===== src/rtl/pc_ifid_stall_ctrl.sv =====
// rtl/pc_ifid_stall_ctrl.sv - PC and IF/ID register owner with stall, flush and stall watchdog
//
// Purpose:
//   Holds the fetch PC and the IF/ID pipeline register. Turns the hazard
//   detector's stall request and the ID-stage branch redirect into PC hold,
//   IF/ID hold, IF/ID flush and an ID/EX bubble. A consecutive-stall
//   watchdog forces one advance after MAX_STALL bubble cycles so the
//   pipeline can never stall forever.
//
// Ports:
//   Clk           in   clock, rising edge
//   Reset         in   asynchronous active-high reset
//   StallReq      in   hazard detector stall request (1 = hold PC and IF/ID)
//   BranchTaken   in   branch resolved taken in ID (flush IF/ID, redirect PC)
//   BranchTarget  in   redirect address, used when BranchTaken=1
//   InstrIn       in   instruction memory read data for the current PC
//   PC            out  current fetch address (registered)
//   IF_IDInstr    out  IF/ID instruction (registered)
//   IF_IDPCPlus4  out  IF/ID PC+4 (registered)
//   ID_EXBubble   out  zero ID/EX controls this cycle (combinational)
//   FlushActive   out  1 for the cycle after a redirect (registered)
//   StallTimeout  out  sticky flag, set when the watchdog forces a release
//
// Optional build macro STALL_PERF_CNT_EN:
//   StallCyclesClr in   synchronous clear of the stall-cycle counter
//   StallCycles    out  saturating count of ID_EXBubble=1 cycles
module pc_ifid_stall_ctrl #(
  parameter logic [31:0] RESET_PC  = 32'h0000_0000,
  parameter int unsigned MAX_STALL = 8,
  parameter logic [31:0] NOP_INSTR = 32'h0000_0000
) (
  input  logic        Clk,
  input  logic        Reset,
  input  logic        StallReq,
  input  logic        BranchTaken,
  input  logic [31:0] BranchTarget,
  input  logic [31:0] InstrIn,
`ifdef STALL_PERF_CNT_EN
  input  logic        StallCyclesClr,
  output logic [31:0] StallCycles,
`endif
  output logic [31:0] PC,
  output logic [31:0] IF_IDInstr,
  output logic [31:0] IF_IDPCPlus4,
  output logic        ID_EXBubble,
  output logic        FlushActive,
  output logic        StallTimeout
);

  typedef enum logic [1:0] {
    RUN   = 2'd0,
    STALL = 2'd1,
    FLUSH = 2'd2
  } state_t;

  localparam logic [7:0] MAX_CNT = 8'(MAX_STALL);

  state_t      state_q, state_d;
  logic [31:0] pc_q, pc_d;
  logic [31:0] instr_q, instr_d;
  logic [31:0] pc4_q, pc4_d;
  logic [7:0]  cnt_q, cnt_d;
  logic        flush_q, flush_d;
  logic        timeout_q, timeout_d;
  logic [31:0] pc_plus4;
  logic        hold;

  assign pc_plus4 = pc_q + 32'd4;

  // Stall is honoured only while the streak is below the limit; once the
  // limit is reached a still-asserted StallReq becomes a forced advance.
  assign hold = StallReq & ~BranchTaken & (cnt_q < MAX_CNT);

  assign ID_EXBubble  = hold & ~Reset;
  assign PC           = pc_q;
  assign IF_IDInstr   = instr_q;
  assign IF_IDPCPlus4 = pc4_q;
  assign FlushActive  = flush_q;
  assign StallTimeout = timeout_q;

  always_comb begin
    state_d   = state_q;
    pc_d      = pc_q;
    instr_d   = instr_q;
    pc4_d     = pc4_q;
    cnt_d     = cnt_q;
    flush_d   = 1'b0;
    timeout_d = timeout_q;
    if (BranchTaken) begin
      pc_d    = BranchTarget;
      instr_d = NOP_INSTR;
      pc4_d   = 32'd0;
      cnt_d   = 8'd0;
      flush_d = 1'b1;
      state_d = FLUSH;
    end else if (hold) begin
      cnt_d   = cnt_q + 8'd1;
      state_d = STALL;
    end else begin
      pc_d    = pc_plus4;
      instr_d = InstrIn;
      pc4_d   = pc_plus4;
      state_d = RUN;
      // The streak only builds up inside STALL; RUN and FLUSH enter with it cleared.
      if (state_q == STALL) begin
        cnt_d = 8'd0;
      end
      if (StallReq) begin
        timeout_d = 1'b1;
      end
    end
  end

  always_ff @(posedge Clk or posedge Reset) begin
    if (Reset) begin
      state_q   <= RUN;
      pc_q      <= RESET_PC;
      instr_q   <= NOP_INSTR;
      pc4_q     <= 32'd0;
      cnt_q     <= 8'd0;
      flush_q   <= 1'b0;
      timeout_q <= 1'b0;
    end else begin
      state_q   <= state_d;
      pc_q      <= pc_d;
      instr_q   <= instr_d;
      pc4_q     <= pc4_d;
      cnt_q     <= cnt_d;
      flush_q   <= flush_d;
      timeout_q <= timeout_d;
    end
  end

`ifdef STALL_PERF_CNT_EN
  logic [31:0] stall_cycles_q;

  // Clear has priority over a same-cycle increment; the count saturates.
  always_ff @(posedge Clk or posedge Reset) begin
    if (Reset) begin
      stall_cycles_q <= 32'd0;
    end else if (StallCyclesClr) begin
      stall_cycles_q <= 32'd0;
    end else if (ID_EXBubble && (stall_cycles_q != 32'hFFFF_FFFF)) begin
      stall_cycles_q <= stall_cycles_q + 32'd1;
    end
  end

  assign StallCycles = stall_cycles_q;
`endif

endmodule


===== config.mk =====
export PLATFORM = ihp-sg13g2
export DESIGN_NAME = pc_ifid_stall_ctrl
export DESIGN_NICKNAME = d
export VERILOG_FILES = /design/src/rtl/pc_ifid_stall_ctrl.sv
export SDC_FILE = /design/constraint.sdc
export NUM_CORES = 1
export LEC_CHECK = 0
export BUFFER_PORTS_ARGS = -buffer_cell sg13g2_buf_2
export CAP_MARGIN = 20
export CELL_PAD_IN_SITES_DETAIL_PLACEMENT = 0
export CELL_PAD_IN_SITES_GLOBAL_PLACEMENT = 1
export CORE_MARGIN = 20
export CORE_UTILIZATION = 44
export DETAILED_ROUTE_END_ITERATION = 10
export GPL_TIMING_DRIVEN = 0
export PLACE_DENSITY = 0.95
export SYNTH_ARGS = -nofsm -noshare
export SYNTH_HDL_FRONTEND = slang
export SYNTH_SLANG_ARGS = --single-unit

===== constraint.sdc =====
create_clock -name Clk -period 7.7 [get_ports Clk]
set_input_delay 1.54 -clock Clk [delete_from_list [all_inputs] [get_ports Clk]]
set_output_delay 1.54 -clock Clk [all_outputs]
set_load 0.02 [all_outputs]

==> results.txt, run 1 <==
Synthesis instantiated 29 different standard cells from the library. The tools report the starting density of the core as 0.451. TritonCTS built the clock tree. The max-slew violation count came out at 0. In this run the worst setup path begins at BranchTaken.

Detailed routing placed a total of 527 microns of wire on Metal4. The instance count of the mapped netlist is 565. The proportion of synthesized chip area in sequential cells was 0.530.

The critical path is of the input pin to output pin type. After layout, the minimum clock period comes to 3.82 ns. The critical path ends at ID_EXBubble.

The worst hold path begins at StallTimeout. The total overflow left after global routing is 0. In this run the standard cell core region covers 21100 sq um. The number of max-fanout violations in the final report is 1, and the minimum setup slack among reg-to-reg paths is 5.90 ns. Final cycle utilization of the critical path: 0.496. Compared with the post-synthesis result, the final layout area differs by 28.0%.

The tools report the root cell of the clock tree as sg13g2_buf_8. The largest fanout on the critical path works out to 7. STA classifies the critical path endpoint as an output pin. Counting tap cells, the placed design contains a total of 780 instances. The x dimension of the die works out to 187 microns. Once placement finished, the instance area stood at 11400 sq um.

The iteration count of the initial detailed-routing pass was 4. The logs give 0 for the post-route DRC violation count and 4861 for the total via count in the routed design. The count of buffers added on input and output ports is 166. The design received a total of 0 well taps at floorplan.

Beginning of the worst register-to-register path: PC[11]. For this design the static power due to leakage is 638 nW. The most common flop cell mapped by yosys was sg13g2_dfrbpq_1. The post-route setup TNS was 0 ns. The final routed wire length divided by cell count came out at 30.3 microns. Power spread over the standard cell area amounts to 117 nW/um^2. After synthesis, the cell types taking the most area are sg13g2_dfrbpq_1, sg13g2_nand2_1, sg13g2_o21ai_1. The wire length the detailed router placed on Metal2 is 12.7 mm. In this run, post-CTS repair resized a total of 0 instances. The tools report the end of the worst register-to-register path as IF_IDPCPlus4[25]. The flow ran to the end, but the final reports show violations.

The global routing stage identified its most utilized layer as Metal2. Once layout is complete, the cells apart from fillers number 806. The tools report the Metal4 track demand over resource as 0.

In this run the count of I/O pins placed on the die edge is 167. Total routed wirelength: 24.4 mm. The logs give 0.855 for the worst slew margin relative to its limit and 0 for the hold violation count in the final report.

Detailed routing placed a total of 11.2 mm of wire on Metal3. The per-cell via count in the routed design was 6.03; the maximum achievable frequency was 262 MHz. After synthesis the netlist holds a flip-flop and latch count of 103.

Entering global routing, the biggest net connects 17 pins. The first global-routing pass estimated 35.5 mm of wire. Clock skew on the completed layout was measured at 0.00655 ns. Detailed placement ended at an HPWL of 19.7 mm.

Most frequent standard cell in the layout excluding fill and tap cells: sg13g2_buf_2. Measured along the y axis, the die boundary spans 187 microns. The library cells used most frequently in the layout, excluding fill and tap cells, are sg13g2_buf_2, sg13g2_nand2_1, sg13g2_dfrbpq_1, sg13g2_buf_1, sg13g2_o21ai_1. For the worst setup path, the data required time is 6.16 ns. The run gives 0 as the count of antenna-violating nets left after detailed routing. In this run, CTS created clock tree buffers numbering 17. The critical path launch point type was an input pin. The share of Yosys cell area claimed by the top area cell type was 0.530. The initialized floorplan defines 38 standard-cell rows. In this run the number of H-tree levels came out at 4. The depth of the most critical reg-to-reg path came out at 8. IR analysis of the VDD net gives a maximum drop of 2640 uV. For the number of antenna violations at the first check in global routing, the log shows 0. Number of global-route vias before repair: 4896. The clock passes through at most 2 buffers. For the clock insertion delay at the later pin of the skew report, the log shows 0.30 ns. The final antenna diode count was 0. Clock-pin slew was measured on the worst setup and hold paths at 0.03 ns.

The run gives 12200 sq um as the final design instance area without fill. The fraction of layout instances using a drive strength above 1 came out at 0.261. The min-delay analysis places its worst path in the category flip-flop to flip-flop. The checks that failed: fanout limit.

Setup repair after global routing left no endpoint under its margin. For this design, the CTS-stage hold fixing added 0 buffers. The aggregate global-route resource usage came out at 0.0913. The average size of a mapped cell works out to 16.8 sq um.

The Yosys warning count was 1; the actual slew at the worst max-slew pin was 0.362 ns. Die footprint: 35000 sq um. For this design, the sink count on the clock tree is 103. After the last flow step, the layout net total stands at 867. The logs give 2.28 ns for the data arrival time at the worst-slack endpoint and 0.144 for the global-route Metal3 utilization. Of all cell types, the one taking the most synthesized area is sg13g2_dfrbpq_1. The max-cap violation count came out at 0.

The global-route Metal2 utilization came out at 0.230. The count of endpoints failing setup in the final report was 0. Across all hold checks on the routed design, the worst slack comes to 0.285 ns. Buffers added to address setup during post-CTS repair amount to 0. For the net count after synthesis, the log shows 633.

The logs give 181 for the initial DRC count and 9520 sq um for the cell area after technology mapping. The run gives 0.533 as the final RePlAce weighted congestion.
cells by family (layout without fill, tap and decap cells):
group,Yosys count,in the layout,synth area share
DFF,103,103,0.530
xor gates and xnor gates,55,55,0.0839
AOI/OAI and AO/OA,116,116,0.112
muxes,2,2,0.00381
and+or+nand+nor,228,228,0.204
buffers and inverters,61,302,0.0658
final cells by class:
cell class / count / area [sq um]
Sequential cell: 103 / 5050
Buffer: 53 / 582
Fill cell: 1132 / 8920
Clock inverter: 9 / 49.0
Clock buffer: 17 / 749
Multi-Input combinational cell: 401 / 3840
Timing Repair Buffer: 215 / 1860
Inverter: 8 / 43.5
report_power, final:
| part | internal (mW) | switching, mW |
|---|---|---|
| clock network | 0.315 | 0.165 |
| registers | 0.764 | 0.0185 |
| logic | 0.0639 | 0.0925 |
registers in the layout, indices dropped and copies added, names as in the netlist:
signal,count
PC,32
IF_IDPCPlus4,32
cnt_q,4
StallTimeout,1
state_q,1
IF_IDInstr,32
FlushActive,1
how the worst min path moves through the flow:
stage               cells past startpoint  slack [ns]           end
floorplan                               1        0.27      cnt_q[2]
global placement                        1        0.28  StallTimeout
detailed placement                      1        0.28  StallTimeout
CTS                                     1        0.29  StallTimeout
global route                            1        0.30  StallTimeout
finish                                  1        0.29  StallTimeout
routing by layer:
layer,share of wire,up-vias
Metal5,0,-
Metal4,0.022,0
Metal3,0.46,95
Metal2,0.52,2296
Metal1,-,2470
per-stage QoR:
| step | power, mW | util | worst slack, ns |
|---|---|---|---|
| after CTS | 1.43 | 0.577 | 3.85 |
| after global placement | 0.939 | 0.522 | 3.48 |
| after global routing | 1.46 | 0.577 | 3.78 |
| after floorplan | 0.876 | - | 4.14 |
| after detailed placement | 0.945 | 0.539 | 3.86 |
| final | 1.42 | 0.577 | 3.88 |
worst max-delay path, cell delays in order:
cell and delay [ns]:
sg13g2_buf_2 0.06, sg13g2_buf_1 0.15, sg13g2_inv_1 0.17, sg13g2_nand2_1 0.16, sg13g2_nor2_1 0.08, sg13g2_buf_2 0.12
cell usage after synthesis, drive strengths merged (4+ instances only):
| cell type | count |
|---|---|
| a21oi | 55 |
| and3 | 5 |
| xnor2 | 29 |
| o21ai | 57 |
| inv | 8 |
| nand2 | 114 |
| nand4 | 15 |
| nor3 | 21 |
| nor2 | 25 |
| buf | 52 |
| and2 | 5 |
| nand2b | 4 |
| and4 | 5 |
| nand3 | 21 |
| dfrbpq | 103 |
| nor4 | 10 |
| xor2 | 26 |
Note: power is estimated with default switching activity, not from simulation.
==> run 2, diff against run 1 <==
--- a/config.mk
+++ b/config.mk
@@ -10,10 +10,10 @@
 export CELL_PAD_IN_SITES_DETAIL_PLACEMENT = 0
 export CELL_PAD_IN_SITES_GLOBAL_PLACEMENT = 1
 export CORE_MARGIN = 20
-export CORE_UTILIZATION = 44
+export CORE_UTILIZATION = 41
 export DETAILED_ROUTE_END_ITERATION = 10
 export GPL_TIMING_DRIVEN = 0
-export PLACE_DENSITY = 0.95
+export PLACE_DENSITY = 0.92
 export SYNTH_ARGS = -nofsm -noshare
 export SYNTH_HDL_FRONTEND = slang
 export SYNTH_SLANG_ARGS = --single-unit
==> constraint.sdc (replaced) <==
create_clock -name Clk -period 3.9 [get_ports Clk]
set_input_delay 0.78 -clock Clk [delete_from_list [all_inputs] [get_ports Clk]]
set_output_delay 0.78 -clock Clk [all_outputs]
set_load 0.02 [all_outputs]
==> results.txt, run 2 (same netlist as run 1, synthesis figures left out) <==
Port buffering added 166 buffers. The critical path launch point type is an input pin. The placed instances occupy a cell area of 11400 sq um. After global routing the overflow that remains totals 0. The fraction of layout instances using a drive strength above 1 works out to 0.260.

The cell sitting at the root of the clock tree is a sg13g2_buf_8. After detailed routing, the number of remaining DRC violations is 0. The worst path needs 2.36 ns of the cycle, external delays included. For the pin with the worst max-slew slack, the measured transition is 0.361 ns.

Total via count in the routed design: 4865. The part of the power in the clock network was 0.336. The aggregate global-route resource usage is 0.0877, and the x dimension of the die is 192 microns. The logs give 39 for the number of standard-cell rows in the floorplan and 781 for the placed cell count. For the worst slew margin relative to its limit, the log shows 0.856.

Final net count: 868. The largest fanout on the critical path was 7; the final design instance area without fill was 12200 sq um. The number of max-fanout violations in the final report was 1; the area overhead of the layout relative to synthesis was 28.0%. Once layout is complete, the cells apart from fillers number 807. The checks that failed: fanout limit.

TritonCTS built the clock tree. In this run, post-CTS repair resized a total of 0 instances. Derived from the worst setup path, the maximum achievable clock frequency is 424 MHz. By instance count, the cell type seen most on the critical path is sg13g2_buf_2. The logs give 167 for the number of top-level design ports and 0 for the number of buffers inserted to repair setup after CTS.

The worst register-to-register path ends at IF_IDPCPlus4[25]. STA classifies the critical path endpoint as an output pin. The fraction of power consumed by combinational cells is 0.111. In this run the remaining antenna-violating nets after routing total 0.

Entering global routing, the biggest net connects 17 pins. Buffers inserted to repair hold after CTS numbered 0. Across the VDD grid, the largest voltage drop is 2530 uV.

In the final timing run, aggregate negative setup slack is 0 ns. After detailed routing, the average wire length per cell comes to 30.6 microns. Setup repair after global routing left no endpoint under its margin. STA puts the critical path data required time at 3.12 ns. The signal on the critical path passes through buf_2, buf_1, inv_1, nand2_1, nor2_1, buf_2. Hold violation count in the final report: 0. Kind of critical path: input pin to output pin. Dividing total power by cell area gives a power density of 229 nW/um^2. For the total routed wirelength, the log shows 24.7 mm.

The data arrival time at the worst-slack endpoint is 1.58 ns, and the clock insertion delay at the later pin of the skew report is 0.30 ns. The floorplan step defined a core boundary enclosing 22400 sq um. The per-cell via count in the routed design was 6.03; the total power was 2.80 mW. The final cycle utilization of the critical path is 0.605, and the die footprint is 37000 sq um.

The depth of the most critical reg-to-reg path is 8. The worst-path cell with the longest stage delay was sg13g2_inv_1. Most frequent standard cell in the layout excluding fill and tap cells: sg13g2_buf_2.

The number of antenna violations at the first check in global routing is 0, and the count of endpoints failing setup in the final report is 0. Summed over all cells, the static leakage comes to 719 nW. The run gives 0 as the max-cap violation count. 0 antenna diodes ended up in the layout.

The clock drives 103 sinks. The switching share of power works out to 0.193. The run finished, with violations left. The HPWL after detailed placement is 19.9 mm. Routability-driven placement finished with a final weighted congestion of 0.550. In the layout the commonest cells are sg13g2_buf_2, sg13g2_nand2_1, sg13g2_dfrbpq_1, sg13g2_buf_1, sg13g2_o21ai_1. The design received a total of 0 well taps at floorplan. After clock tree synthesis, the clock-pin slew on the worst setup and hold paths is 0.03 ns.

The global-route wire length before repair is 36.3 mm, and the internal power is 2.26 mW. The buffer levels on the longest clock path was 2. The minimum setup slack among reg-to-reg paths was 2.10 ns. For this block, the initial DRC count from the detailed router was 254.

The logs give 0.424 for the starting density of the core and 0 for the max-slew violation count. In this run the number of H-tree levels came out at 4. TritonCTS created 17 clock buffers. The number of global-route vias before repair came out at 5020. The worst register-to-register path begins at PC[11]. Worst hold-check path type: flip-flop to flip-flop. The iteration count of the initial detailed-routing pass is 5. In this run the worst setup path begins at BranchTaken. On the worst path, the slowest cell contributes a delay of 0.20 ns. End point of the critical path: ID_EXBubble.

The fraction of power consumed by sequential logic is 0.553. From bottom edge to top edge, the die measures 192 microns. The logs give 539 uW for the switching component of the power and 0.0170 ns for the maximum clock skew at final layout.
[run 2: cell types whose count changed in the layout (fill, tap and decap cells not counted)]
cell / change
sg13g2_buf_1: +1
[run 2: how the worst min path moves through the flow]
stage	slack (ns)	to	start	cells after the start
detailed placement	0.28	StallTimeout	StallTimeout	1
floorplan	0.27	cnt_q[2]	cnt_q[2]	1
global placement	0.28	StallTimeout	StallTimeout	1
CTS	0.29	StallTimeout	StallTimeout	1
global route	0.30	StallTimeout	StallTimeout	1
finish	0.29	StallTimeout	StallTimeout	1
[run 2: metal layers]
| metal | GRT usage | up-vias | routed length [microns] |
|---|---|---|---|
| Metal4 | 0 | 5 | 422 |
| Metal3 | 0.146 | 113 | 11600 |
| Metal2 | 0.212 | 2282 | 12600 |
| Metal5 | 0 | - | 46 |
| Metal1 | - | 2465 | - |
[run 2: area by class of cell]
type,instances,area (sq um)
Buffer,53,582
Sequential cell,103,5050
Clock buffer,17,749
Timing Repair Buffer,216,1870
Fill cell,1247,10200
Clock inverter,9,49.0
Inverter,8,43.5
Multi-Input combinational cell,401,3840
[run 2: stage by stage]
stage	util	worst slack (ns)	hold WS [ns]
finish	0.543	1.54	0.286
global route	0.543	1.47	0.304
CTS	0.543	1.55	0.288
detailed placement	0.508	1.54	0.280
global placement	0.491	0.432	0.275
floorplan	-	1.14	0.272
[run 2: power groups by stage]
stage / Sequential, mW / Clock, mW / Combinational, mW
3_5_place_dp: 1.56 / 0 / 0.310
4_1_cts: 1.55 / 0.949 / 0.313
3_3_place_gp: 1.56 / 0 / 0.292
5_1_grt: 1.55 / 0.982 / 0.335
6_report: 1.55 / 0.940 / 0.310
2_1_floorplan: 1.60 / 0 / 0.134
[run 2: critical path, delay by kind of cell]
kind	cells	cell delay, ns
AND/OR/NAND/NOR	2	0.25
buffers and inverters	4	0.53
==> run 3, diff against run 2 <==
--- a/config.mk
+++ b/config.mk
@@ -10,10 +10,10 @@
 export CELL_PAD_IN_SITES_DETAIL_PLACEMENT = 0
 export CELL_PAD_IN_SITES_GLOBAL_PLACEMENT = 1
 export CORE_MARGIN = 20
-export CORE_UTILIZATION = 41
+export CORE_UTILIZATION = 37
 export DETAILED_ROUTE_END_ITERATION = 10
 export GPL_TIMING_DRIVEN = 0
-export PLACE_DENSITY = 0.92
+export PLACE_DENSITY = 0.88
 export SYNTH_ARGS = -nofsm -noshare
 export SYNTH_HDL_FRONTEND = slang
 export SYNTH_SLANG_ARGS = --single-unit
==> constraint.sdc (replaced) <==
create_clock -name Clk -period 1.95 [get_ports Clk]
set_input_delay 0.39 -clock Clk [delete_from_list [all_inputs] [get_ports Clk]]
set_output_delay 0.39 -clock Clk [all_outputs]
set_load 0.02 [all_outputs]
==> results.txt, run 3 (same netlist as run 1, synthesis figures left out) <==
The flow ran to the end, but the final reports show violations. The final reports fail on fanout limit. Setup repair after global routing left no endpoint under its margin. The worst hold path cell count is 1, and the area overhead of the layout relative to synthesis is 28.0%. At the end of routability-driven placement, the weighted congestion stood at 0.535. The first global-routing pass estimated 36.1 mm of wire. The quantity of I/O buffers inserted on ports works out to 166. The data arrival time at the worst-slack endpoint was 1.97 ns. The x dimension of the die is 200 microns, and the number of buffers inserted to repair setup after CTS is 0.

For the core box area, the log shows 24800 sq um. The iteration count of the initial detailed-routing pass is 5, and the clock buffer count from CTS is 17. The deepest level of the CTS H-tree was 4.

The power per standard cell area works out to 460 nW/um^2. Pin placement for this block handled 167 I/O pins. In the layout the commonest cells are sg13g2_buf_2, sg13g2_nand2_1, sg13g2_dfrbpq_1, sg13g2_buf_1, sg13g2_o21ai_1. The kind of end point of the critical path is a flip-flop. Critical path launch point type: a flip-flop.

Walking the worst path, the cells encountered are buf_8, nand3_1, nor4_2, buf_8, buf_1, a21oi_1, nor4_1, a21o_1. At the pin with the least slew margin, the transition time is 0.370 ns. The count of hold buffers inserted by post-cts repair is 0. The critical path runs through a total of 8 cells. The run gives 4889 as the number of global-route vias before repair.

The kind of critical path was flip-flop to flip-flop. Setup violations remaining at the end of the flow were counted as 0. The tap cell instance count is 0, and the buffer levels on the longest clock path is 2. For this design, the sink count on the clock tree is 103. For the hold violation count in the final report, the log shows 0. Across the VDD grid, the largest voltage drop is 11000 uV. The slowest stage of the critical path is the sg13g2_nor4_2 cell. Clock-pin slew was measured on the worst setup and hold paths at 0.03 ns. Across the routed clock network, the largest skew measured is 0.00328 ns. In this design, the stage delay of the slowest critical-path cell is 0.39 ns. The worst slack after detailed placement was 0.0417 ns. The detailed router finished its first iteration with 210 violations. The final net count is 867, and the number of max-fanout violations in the final report is 1. The post-layout worst setup margin was 0.160 ns; the core occupancy in the finished layout was 0.492. Starting density of the core: 0.384. The tools report the total leakage power as 866 nW. In this design, the critical path's most frequently occurring cell is sg13g2_buf_8. Data on the critical path is required at its endpoint by 2.13 ns. The final layout contains routed wiring with a total length of 25.0 mm. Across the run, the number of max-cap violations was 0. The die covers 40200 sq um. In this run the worst hold path is classified as input pin to flip-flop. The fraction of layout instances using a drive strength above 1 was 0.262; the number of buffer and inverter stages on the critical path was 3.

The run gives 0.852 as the worst slew margin relative to its limit. Root cell of the clock tree: sg13g2_buf_8. The run gives 0 as the count of antenna-violating nets left after detailed routing.

The routed layout has 4758 vias. Total congestion overflow: 0. The die span in y is 200 microns.

TritonCTS built the clock tree. Static timing analysis puts the maximum clock frequency at 559 MHz. The largest fanout on the critical path is 8. The sum of net half-perimeters after detailed placement is 20.0 mm, and the max-slew violation count is 0.

Kind of cell adding the most delay to the critical path: simple AND/OR/NAND/NOR gates. The final cycle utilization of the critical path was 0.918. For the aggregate global-route resource usage, the log shows 0.0819. For this run, design rule violations remaining after detail routing come to 0. The routed design could run at a clock period as short as 1.79 ns.

After detailed routing, the average wire length per cell comes to 31.0 microns. In the routed layout, each cell is associated on average with a via count of 5.90. The initialized floorplan defines 41 standard-cell rows.

In this run, post-CTS repair resized a total of 0 instances. The tools report the number of antenna violations at the first check in global routing as 0. The most frequent standard cell in the layout excluding fill and tap cells is sg13g2_buf_2. For the worst flop-to-flop path, the logic depth is 8. The final antenna diode count is 0. Setup total negative slack on the finished layout was measured at 0 ns. The largest net degree at the start of global routing is 17. The clock insertion delay at the later pin of the skew report was 0.30 ns.
run 3: changes by cell type in the layout (fill, tap and decap cells not counted), sizes merged:
| cell | before | now |
|---|---|---|
| buf | 285 | 284 |
run 3: layout make-up:
cell class / count / area [sq um]
Timing Repair Buffer: 215 / 1860
Buffer: 53 / 582
Fill cell: 1425 / 12600
Clock buffer: 17 / 749
Multi-Input combinational cell: 401 / 3840
Clock inverter: 9 / 49.0
Sequential cell: 103 / 5050
Inverter: 8 / 45.4
run 3: path summary, 6_finish.rpt:
path	start	to	slack, ns
worst max-delay path	PC[11]	IF_IDPCPlus4[25]	0.16
worst min-delay path	BranchTaken	FlushActive	0.18
worst max register to register	PC[11]	IF_IDPCPlus4[25]	0.16
worst min register to register	StallTimeout	StallTimeout	0.28
max in group asynchronous	Reset	IF_IDPCPlus4[23]	0.74
min in group asynchronous	Reset	PC[30]	0.46
run 3: stage by stage:
step           total power, mW  instances  hold slack [ns]  area, sq um
2_1_floorplan             3.45        565            0.272         9520
3_3_place_gp              3.71        731            0.273        11000
3_5_place_dp              3.73        780            0.275        11400
4_1_cts                   5.63        806            0.160        12200
5_1_grt                   5.77        806            0.151        12200
6_report                  5.60        806            0.178        12200
run 3: routing by layer:
layer / GRT usage / routed length [microns] / vias to the layer above
Metal5: 0 / 20 / -
Metal4: 0 / 520 / 6
Metal3: 0.141 / 12100 / 87
Metal2: 0.192 / 12300 / 2200
Metal1: - / - / 2465
run 3: power breakdown:
part           total, mW  switching, mW  internal [mW]
Sequential          3.09         0.0718           3.02
Combinational      0.617          0.365          0.252
Clock               1.89          0.649           1.24
